===== config.mk =====
export PLATFORM = ihp-sg13g2
export DESIGN_NAME = cv32e41s_obi_addr_phase
export DESIGN_NICKNAME = d
export VERILOG_FILES = /design/src/rtl/cv32e41s_obi_addr_phase.sv
export SDC_FILE = /design/constraint.sdc
export NUM_CORES = 1
export LEC_CHECK = 0
export BUFFER_PORTS_ARGS = -buffer_cell sg13g2_buf_4
export CORE_AREA = 18 18 136 139
export DETAILED_ROUTE_END_ITERATION = 10
export DIE_AREA = 0 0 154 157
export PLACE_DENSITY_LB_ADDON = 0.15
export REMOVE_ABC_BUFFERS = 1
export SLEW_MARGIN = 40
export SYNTH_ARGS = -nofsm -noshare
export SYNTH_HDL_FRONTEND = slang
export SYNTH_SLANG_ARGS = --single-unit
export TNS_END_PERCENT = 50

===== constraint.sdc =====
create_clock -name clk -period 1.8 [get_ports clk]
set_input_delay 0.45 -clock clk [delete_from_list [all_inputs] [get_ports clk]]
set_output_delay 0.45 -clock clk [all_outputs]
set_load 0.1 [all_outputs]

===== src/rtl/cv32e41s_obi_addr_phase.sv =====
// OBI address-phase stage for the cv32e41s load/store and fetch paths.
// A new transaction is passed straight through while the bus grants it in
// the same cycle. If the grant is withheld, the payload is captured and
// replayed from registers until it is granted, so that request and payload
// stay stable on the bus. A saturating counter tracks granted transactions
// still awaiting rvalid. New requests are throttled once that count reaches
// MAX_OUTSTANDING.

module cv32e41s_obi_addr_phase #(
    parameter int MAX_OUTSTANDING = 2
) (
    input  logic                                 clk,
    input  logic                                 rst_n,

    input  logic                                 trans_valid_i,
    output logic                                 trans_ready_o,
    input  logic [31:0]                          trans_addr_i,
    input  logic                                 trans_we_i,
    input  logic [3:0]                           trans_be_i,
    input  logic [31:0]                          trans_wdata_i,
    input  logic                                 trans_integrity_i,

    output logic                                 obi_req_o,
    input  logic                                 obi_gnt_i,
    output logic [31:0]                          obi_addr_o,
    output logic                                 obi_we_o,
    output logic [3:0]                           obi_be_o,
    output logic [31:0]                          obi_wdata_o,
    output logic                                 obi_integrity_o,
    input  logic                                 obi_rvalid_i,

    output logic [$clog2(MAX_OUTSTANDING+1)-1:0] outstanding_o
);

    localparam int CW = $clog2(MAX_OUTSTANDING + 1);
    localparam logic [CW-1:0] MAX_CNT = CW'(MAX_OUTSTANDING);

    typedef enum logic {
        TRANSPARENT = 1'b0,
        REGISTERED  = 1'b1
    } state_e;

    state_e          state_q;
    state_e          state_d;
    logic [CW-1:0]   cnt_q;
    logic [CW-1:0]   cnt_d;
    logic            limit;
    logic            capture;
    logic            bus_inc;

    logic [31:0]     addr_q;
    logic            we_q;
    logic [3:0]      be_q;
    logic [31:0]     wdata_q;
    logic            integrity_q;

    // A response arriving in the same cycle frees a slot, so it lifts the
    // limit immediately.
    assign limit = (cnt_q == MAX_CNT) && !obi_rvalid_i;

    // Pick the request, ready and payload source, and decide whether to
    // park the payload.
    always_comb begin
        state_d         = state_q;
        capture         = 1'b0;
        trans_ready_o   = 1'b0;
        obi_req_o       = 1'b0;
        obi_addr_o      = trans_addr_i;
        obi_we_o        = trans_we_i;
        obi_be_o        = trans_be_i;
        obi_wdata_o     = trans_wdata_i;
        obi_integrity_o = trans_integrity_i;

        unique case (state_q)
            TRANSPARENT: begin
                trans_ready_o = !limit;
                obi_req_o     = trans_valid_i && !limit;
                if (trans_valid_i && !limit && !obi_gnt_i) begin
                    capture = 1'b1;
                    state_d = REGISTERED;
                end
            end
            REGISTERED: begin
                // The request is held even if the limit would now apply,
                // because dropping it would break OBI address-phase stability.
                obi_req_o       = 1'b1;
                obi_addr_o      = addr_q;
                obi_we_o        = we_q;
                obi_be_o        = be_q;
                obi_wdata_o     = wdata_q;
                obi_integrity_o = integrity_q;
                if (obi_gnt_i) begin
                    state_d = TRANSPARENT;
                end
            end
            default: begin
                state_d = TRANSPARENT;
            end
        endcase
    end

    assign bus_inc = obi_req_o && obi_gnt_i;

    // Outstanding count: +1 per accepted address phase, -1 per response, and
    // no change when both happen. A response at zero is a bus error that is
    // reported further downstream, so the count stays at zero here.
    always_comb begin
        cnt_d = cnt_q;
        if (bus_inc && !obi_rvalid_i) begin
            cnt_d = cnt_q + CW'(1);
        end else if (obi_rvalid_i && !bus_inc && (cnt_q != '0)) begin
            cnt_d = cnt_q - CW'(1);
        end
    end

    // State and counter registers.
    always_ff @(posedge clk or negedge rst_n) begin
        if (!rst_n) begin
            state_q <= TRANSPARENT;
            cnt_q   <= '0;
        end else begin
            state_q <= state_d;
            cnt_q   <= cnt_d;
        end
    end

    // Payload holding registers, loaded only when a request is left waiting
    // for its grant.
    always_ff @(posedge clk or negedge rst_n) begin
        if (!rst_n) begin
            addr_q      <= '0;
            we_q        <= 1'b0;
            be_q        <= '0;
            wdata_q     <= '0;
            integrity_q <= 1'b0;
        end else if (capture) begin
            addr_q      <= trans_addr_i;
            we_q        <= trans_we_i;
            be_q        <= trans_be_i;
            wdata_q     <= trans_wdata_i;
            integrity_q <= trans_integrity_i;
        end
    end

    assign outstanding_o = cnt_q;

endmodule


==> run summary, run 1 <==
status = complete, but fails checks
failing checks = fanout limit
Routed WL per cell = 29.04 µm
worst flop-to-flop path startpoint = state_q
Power, Total = 5.399 mW
Synth top area share = 53.11%
wl on Metal2 = 7.316 mm
row count = 31
Netlist cell types = 20
Metal4 wire len = 39 µm
DR pass1 iterations = 4
Avg Cell Area, Syn = 26.93 µm²
Seq/Total Area, Yosys = 53.11%
Die Y = 157 µm
IO buf count = 148
Tapcell Cnt = 0
Static Leak = 373.5 nW
DRT iter0 DRCs = 66
CTS tree = built
H-tree depth = 4
remaining antenna violation count = 0
max-fanout violation count = 1
FMAX = 610.1 MHz
gr ovfl total = 0
Max Clock Skew = 4.235 ps
count leader, synth = mux2_1
starting density of the core = 48.86%
critical hold path startpoint = obi_gnt_i
Synth area leaders = dfrbpq_1 53%, mux2_1 38%, buf_16 4.7%, buf_2 0.94%, nor2b_1 0.67%
total CTS buffers = 17
Final Hold Fails = 0
I/O pin cnt = 149
largest net degree at the start of global routing = 17
area grow syn2layout = 36.97%
vias in the first global route = 2,914
NumNets Final = 516
Area after DPL = 8789 µm²
min cycle time layout = 1639 ps
fin cells = 446
power per cell area = 585.4 nW/µm²
fin crit share = 91.05%
ant diodes = 0
clk slew on worst S/H paths = 30 ps
Mapped Cells = 250
Mapped Area = 6733 µm²
Post-Place Worst Slack = 330.5 ps
routed wire length = 12.95 mm
chip width = 154 µm
Hold Crit Class = input port to flip-flop
vias = 2,447
synth warn = 1
post-route cell area = 9223 µm²
Vias/cell = 5.487
Cell Count Post-Placement = 422
multi-input logic area = 2745 µm²
worst endpoint required time = 1350 ps
final max-slew violation count = 0
Clock Tree Root = buf_4
gr usage total = 7.596%
max-cap check violation count = 0
Routability Congestion = 0.5412
synthesis-stage register bit count = 73
critical path class = flip-flop to primary output
layout cell share with drive strength beyond 1 = 39.69%
Final setup viols = 0
initial antenna violation count = 0
Metal3 WL = 5.596 mm
CP startpoint = state_q
worst-margin pin slew = 239.6 ps
Primary FF master, synth = dfrbpq_1
die area = 24,180 µm²
startpoint class of the critical path = flip-flop
area leader, netlist = dfrbpq_1
relative slew slack = 90.44%
Arrival @ worst endpoint = 1190 ps
Critical Path End Type = primary output
Final HPWL DP = 10.74 mm
Filler cells = 622
global-route wire length before repair = 20.13 mm
Worst Path Max Fanout = 8
DR DRC count = 0
Final Worst Setup Slack = 161.0 ps
Post-synth top cells = 140 x mux2_1, 73 x dfrbpq_1, 7 x buf_16, 7 x buf_2, 5 x nor2b_1
register area = 3578 µm²
# Post-CTS Setup Buffers = 0
clock sinks = 73
core region area = 13,780 µm²
RSZ-0062 raised after global routing = false
peak supply drop = 6.252 mV
worst-skew pair later-pin latency = 330 ps
clock tree buffer depth = 2
## layer usage
metal,vias up,part of all wire (%),global-route usage [%]
Metal1,1352,-,-
Metal4,0,0.30,0
Metal5,-,0,0
Metal3,5,43,11.89
Metal2,1090,56,19.49
## stage by stage
| step | TNS (ps) | util (%) | hold slack (ps) |
|---|---|---|---|
| 5_1_grt | 0 | 66.93 | 234.2 |
| 4_1_cts | 0 | 66.91 | 257.2 |
| 2_1_floorplan | -175710 | - | 299.7 |
| 3_3_place_gp | 0 | 63.78 | 309.2 |
| 6_report | 0 | 66.93 | 265.6 |
| 3_5_place_dp | 0 | 63.78 | 311.1 |
## kinds of logic after synthesis
kind of cell | count (synthesis) | synth area share, %
muxes | 140 | 37.73
buffers and inverters | 16 | 6.117
and+or+nand+nor | 15 | 2.102
AOI/OAI and AO/OA | 6 | 0.9426
DFF | 73 | 53.11
## sequential cells by signal, indices dropped and copies added, names as in the netlist
name / flops
be_q: 4
state_q: 1
addr_q: 32
wdata_q: 32
integrity_q: 1
we_q: 1
outstanding_o: 2
## power breakdown
part           switching, mW  internal, mW  total, mW
sequential             0.109          2.58       2.69
clock                  0.421         0.680       1.10
combinational          0.993         0.614       1.61
## what timing repair did
item	in CTS	in global routing
pin swaps	0	0
gates resized for setup	1	1
endpoints found under the hold margin	0	0
hold buffers	0	0
setup endpoints to repair	1	1
## layout by cell type, fill, tap and decap left out, types with 2 or more instances in the layout
| master | synthesis | final |
|---|---|---|
| inv_1 | 0 | 7 |
| nor2b_1 | 5 | 5 |
| nor2_1 | 2 | 2 |
| a21o_1 | 2 | 2 |
| buf_4 | 0 | 149 |
| mux2_1 | 140 | 140 |
| dfrbpq_1 | 73 | 72 |
| buf_1 | 1 | 31 |
| buf_8 | 1 | 17 |
| buf_2 | 7 | 8 |
| a21oi_1 | 2 | 2 |
## final cells by class
cell class | instances | share of cell area, %
Sequential cell | 73 | 38.80
Multi-Input combinational cell | 161 | 29.77
Timing Repair Buffer | 188 | 26.78
Clock buffer | 17 | 4.249
Clock inverter | 7 | 0.4131
## worst max-delay path: stages (launching register included)
cell and delay [ps]:
dfrbpq_2 250, buf_1 250, mux2_1 220, buf_4 140
## path summary, 6_finish.rpt
kind                            cells past startpoint  slack, ps       endpoint
worst max-delay path                                3        160  obi_addr_o[3]
worst min-delay path                                2        270        state_q
worst max register to register                      6        540    wdata_q[12]
worst min register to register                      1        320     addr_q[26]
max in group asynchronous                           3       1000    wdata_q[27]
min in group asynchronous                           2        480    wdata_q[17]
(Power assumes the default switching activity.)
==> inputs of run 2 (changes only) <==
--- a/config.mk
+++ b/config.mk
@@ -7,7 +7,9 @@
 export LEC_CHECK = 0
 export BUFFER_PORTS_ARGS = -buffer_cell sg13g2_buf_4
-export CORE_AREA = 18 18 136 139
+export CELL_PAD_IN_SITES_DETAIL_PLACEMENT = 0
+export CELL_PAD_IN_SITES_GLOBAL_PLACEMENT = 1
+export CORE_AREA = 18 18 142 145
 export DETAILED_ROUTE_END_ITERATION = 10
-export DIE_AREA = 0 0 154 157
+export DIE_AREA = 0 0 160 163
 export PLACE_DENSITY_LB_ADDON = 0.15
 export REMOVE_ABC_BUFFERS = 1
==> constraint.sdc (replaced) <==
create_clock -name clk -period 1.8 [get_ports clk]
set_input_delay 0.18 -clock clk [delete_from_list [all_inputs] [get_ports clk]]
set_output_delay 0.18 -clock clk [all_outputs]
set_load 0.1 [all_outputs]
==> run summary, run 2 (synthesis gave the netlist of run 1 again) <==
status = complete, but fails checks
failing checks = fanout limit
max-fanout violation count = 1
startpoint class of the critical path = flip-flop
power per cell area = 586.5 nW/µm²
starting density of the core = 43.76%
Hold Crit Class = input port to flip-flop
DR DRC count = 0
commonest non-fill, non-tap cell in the layout = buf_4
I/O pin cnt = 149
DRT iter0 DRCs = 102
Area after DPL = 8738 µm²
FMAX = 608.4 MHz
clock tree buffer depth = 2
Clock Tree Root = buf_4
chip width = 160 µm
Final Worst Setup Slack = 156.2 ps
Final Hold Fails = 0
Die Y = 163 µm
worst endpoint required time = 1620 ps
Final setup viols = 0
Post-Place Worst Slack = 454.0 ps
# Post-CTS Setup Buffers = 0
fin crit share = 91.32%
NumNets Final = 513
gr usage total = 6.837%
worst-margin pin slew = 237.4 ps
area grow syn2layout = 36.43%
relative slew slack = 90.53%
worst-skew pair later-pin latency = 330 ps
critical path class = flip-flop to primary output
routed wire length = 12.84 mm
peak supply drop = 17.93 mV
min cycle time layout = 1644 ps
Critical Path End Type = primary output
row count = 33
Metal4 wire len = 93 µm
die area = 26,080 µm²
hold slack = 42.39 ps
core region area = 15,390 µm²
Max Clock Skew = 2.105 ps
layout cell share with drive strength beyond 1 = 38.83%
ant diodes = 0
global-route wire length before repair = 19.68 mm
initial antenna violation count = 0
Static Leak = 475.8 nW
Metal3 WL = 5.845 mm
total CTS buffers = 17
Vias/cell = 5.508
final max-slew violation count = 0
max-cap check violation count = 0
vias = 2,440
post-route cell area = 9186 µm²
H-tree depth = 4
RSZ-0062 raised after global routing = false
Worst Path Max Fanout = 8
clock sinks = 73
Power, Total = 5.388 mW
Final HPWL DP = 10.60 mm
vias in the first global route = 2,923
CTS tree = built
remaining antenna violation count = 0
clk slew on worst S/H paths = 30 ps
most frequent cells in the layout = 149 x buf_4, 140 x mux2_1, 73 x dfrbpq_1
Arrival @ worst endpoint = 1460 ps
Filler cells = 749
wl on Metal2 = 6.901 mm
Top Registers = addr_q (32), wdata_q (32), be_q (4)
Routability Congestion = 0.5419
gr ovfl total = 0
Routed WL per cell = 28.98 µm
Tapcell Cnt = 0
largest net degree at the start of global routing = 17
DR pass1 iterations = 4
IO buf count = 148
[run 2: changes by cell type in the layout (fill, tap and decap cells not counted), sizes merged]
cell         change
buf              -4
dlygate4sd3      +1
[run 2: worst paths after layout]
check                                 start               to  slack, ps  depth (start not counted)
max in group asynchronous             rst_n       addr_q[18]       1230                          3
min in group asynchronous             rst_n      wdata_q[26]         50                          1
hold reg to reg                  addr_q[20]       addr_q[20]        320                          1
hold / removal             trans_addr_i[24]       addr_q[24]         40                          2
setup / recovery                    state_q  obi_wdata_o[10]        160                          5
setup reg to reg           outstanding_o[1]       wdata_q[2]        490                          6
[run 2: report_power, final]
part	internal (mW)	switching, mW
Sequential	2.58	0.104
Clock	0.680	0.421
Combinational	0.610	0.991
[run 2: repair_timing]
item | in CTS | in global routing
resized for setup | 0 | 1
setup endpoints to repair | 0 | 1
hold buffers | 1 | 0
endpoints found under the hold margin | 1 | 0
[run 2: through the flow]
step / setup TNS (ps) / instances / util [%]
floorplan: -156270 / 234 / -
global placement: 0 / 418 / 56.79
detailed placement: 0 / 418 / 56.79
CTS: 0 / 443 / 59.69
global route: 0 / 443 / 59.70
finish: 0 / 443 / 59.70
[run 2: worst max-delay path: stages, from the launching register on]
cell,delay (ps)
dfrbpq_1,250
buf_2,180
buf_2,140
buf_1,210
mux2_1,210
buf_4,140
[run 2: final cells by class]
type / count / area (µm²) / area share, %
Clock buffer: 17 / 391.9 / 4.266
Clock inverter: 7 / 38.10 / 0.4148
Multi-Input combinational cell: 161 / 2745 / 29.88
Sequential cell: 73 / 3576 / 38.93
Timing Repair Buffer: 185 / 2435 / 26.51
[run 2: routing by layer]
metal	track usage, %	part of all wire (%)	vias to the layer above
Metal4	0	0.72	0
Metal3	11.18	46	17
Metal1	-	-	1343
Metal5	0	0	-
Metal2	16.89	54	1080
==> inputs of run 3 (changes only) <==
- CELL_PAD_IN_SITES_DETAIL_PLACEMENT: 0 -> default
- CELL_PAD_IN_SITES_GLOBAL_PLACEMENT: 1 -> default
- CORE_AREA: 18 18 142 145 -> 18 18 140 143
- DIE_AREA: 0 0 160 163 -> 0 0 158 161
- clock period: 1.8 -> 1.3 ns (I/O delays scaled with it)
==> run summary, run 3 (synthesis gave the netlist of run 1 again) <==
status = complete, but fails checks
failing checks = fanout limit
Die Y = 161 µm
worst-margin pin slew = 228.1 ps
vias = 2,754
FMAX = 815.4 MHz
initial antenna violation count = 0
max-cap check violation count = 0
Switching Fraction = 28.18%
Final setup viols = 0
peak supply drop = 13.16 mV
commonest non-fill, non-tap cell in the layout = buf_4
Tapcell Cnt = 0
Routability Congestion = 0.5406
Metal4 wire len = 42 µm
chip width = 158 µm
IO buf count = 148
Power, Total = 7.652 mW
total CTS buffers = 17
clk slew on worst S/H paths = 30 ps
Worst Path Max Fanout = 8
DR pass1 iterations = 4
gr usage total = 7.605%
hold slack = 90.86 ps
register area = 3578 µm²
NumNets Final = 583
Hold Crit Class = input port to flip-flop
critical path class = flip-flop to primary output
Final Hold Fails = 0
Filler cells = 604
multi-input logic area = 2745 µm²
area grow syn2layout = 54.94%
Power Internal = 5.495 mW
worst-skew pair later-pin latency = 330 ps
wl on Metal2 = 7.493 mm
largest net degree at the start of global routing = 17
worst endpoint required time = 1170 ps
DR DRC count = 0
Vias/cell = 5.368
Arrival @ worst endpoint = 1100 ps
fin crit share = 94.34%
routed wire length = 14.06 mm
ant diodes = 0
power per cell area = 733.4 nW/µm²
H-tree depth = 4
relative slew slack = 90.90%
clock tree buffer depth = 2
vias in the first global route = 3,174
max-fanout violation count = 1
gr ovfl total = 0
P_sw = 2.156 mW
share of power burned in registers = 48.7%
core region area = 14,690 µm²
RSZ-0062 raised after global routing = false
Final HPWL DP = 10.57 mm
remaining antenna violation count = 0
Final Worst Setup Slack = 73.58 ps
Critical Path End Type = primary output
DRT iter0 DRCs = 58
min cycle time layout = 1226 ps
clock power share = 20.2%
Top Registers = addr_q (32), wdata_q (32), be_q (4)
most frequent cells in the layout = 157 x buf_4, 140 x mux2_1, 72 x dfrbpq_1
Static Leak = 385.1 nW
die area = 25,440 µm²
global-route wire length before repair = 21.62 mm
Routed WL per cell = 27.41 µm
I/O pin cnt = 149
startpoint class of the critical path = flip-flop
Comb pwr share = 31.1%
final max-slew violation count = 0
CTS tree = built
starting density of the core = 45.84%
clock sinks = 73
layout cell share with drive strength beyond 1 = 36.84%
Post-Place Worst Slack = 61.46 ps
row count = 32
Clock Tree Root = buf_4
Metal3 WL = 6.524 mm
Max Clock Skew = 3.385 ps
==> run 3: cell types whose count changed in the layout (fill, tap and decap cells not counted) <==
cell,delta
buf_1,-16
buf_8,+2
dfrbpq_2,+1
dfrbpq_1,-1
dlygate4sd3_1,+70
buf_2,+6
buf_4,+8
==> run 3: power by group through the flow <==
stage	registers, mW	logic [mW]	clock network [mW]
after floorplan	3.75	1.66	0
after global placement	3.76	2.22	0
after detailed placement	3.75	2.25	0
after CTS	3.73	2.39	1.57
after global routing	3.77	2.48	1.66
final	3.73	2.38	1.54
==> run 3: layer usage <==
layer / vias to the layer above / GRT usage [%] / part of all wire (%)
Metal1: 1484 / - / -
Metal2: 1257 / 18.49 / 53
Metal3: 13 / 12.48 / 46
Metal4: 0 / 0 / 0.30
Metal5: - / 0 / 0
==> run 3: what timing repair did <==
| item | in CTS | in global routing |
|---|---|---|
| hold buffers | 70 | 1 |
| setup buffers | 0 | 0 |
| endpoints found under the hold margin | 70 | 1 |
| resized for setup | 14 | 5 |
| setup endpoints to repair | 57 | 23 |
==> run 3: metrics by stage <==
| stage | instances | TNS, ps | instance area [µm²] | util [%] |
|---|---|---|---|---|
| floorplan | 234 | -225170 | 6321 | - |
| global placement | 418 | 0 | 8784 | 59.80 |
| detailed placement | 418 | 0 | 8784 | 59.80 |
| CTS | 512 | 0 | 10400 | 70.83 |
| global route | 513 | 0 | 10430 | 71.02 |
| finish | 513 | 0 | 10430 | 71.02 |
==> run 3: final cells by class <==
type	count	share of cell area (%)
clock buffers	17	3.757
flip-flops and latches	73	34.30
multi-input cells	161	26.31
repair buffers	255	35.27
clock inverters	7	0.3652
==> run 3: worst paths after layout <==
kind	endpoint	cells after the start	slack (ps)	from
setup / recovery	obi_be_o[0]	4	70	state_q
hold / removal	outstanding_o[1]	4	90	obi_rvalid_i
setup reg to reg	wdata_q[18]	6	100	outstanding_o[1]
hold reg to reg	wdata_q[26]	1	320	wdata_q[26]
max in group asynchronous	addr_q[1]	3	880	rst_n
min in group asynchronous	addr_q[24]	2	120	rst_n
==> run 3: critical path, cell delays in order (launching register included) <==
cell,delay [ps]
dfrbpq_2,210
buf_8,100
buf_4,120
mux2_1,180
buf_4,150
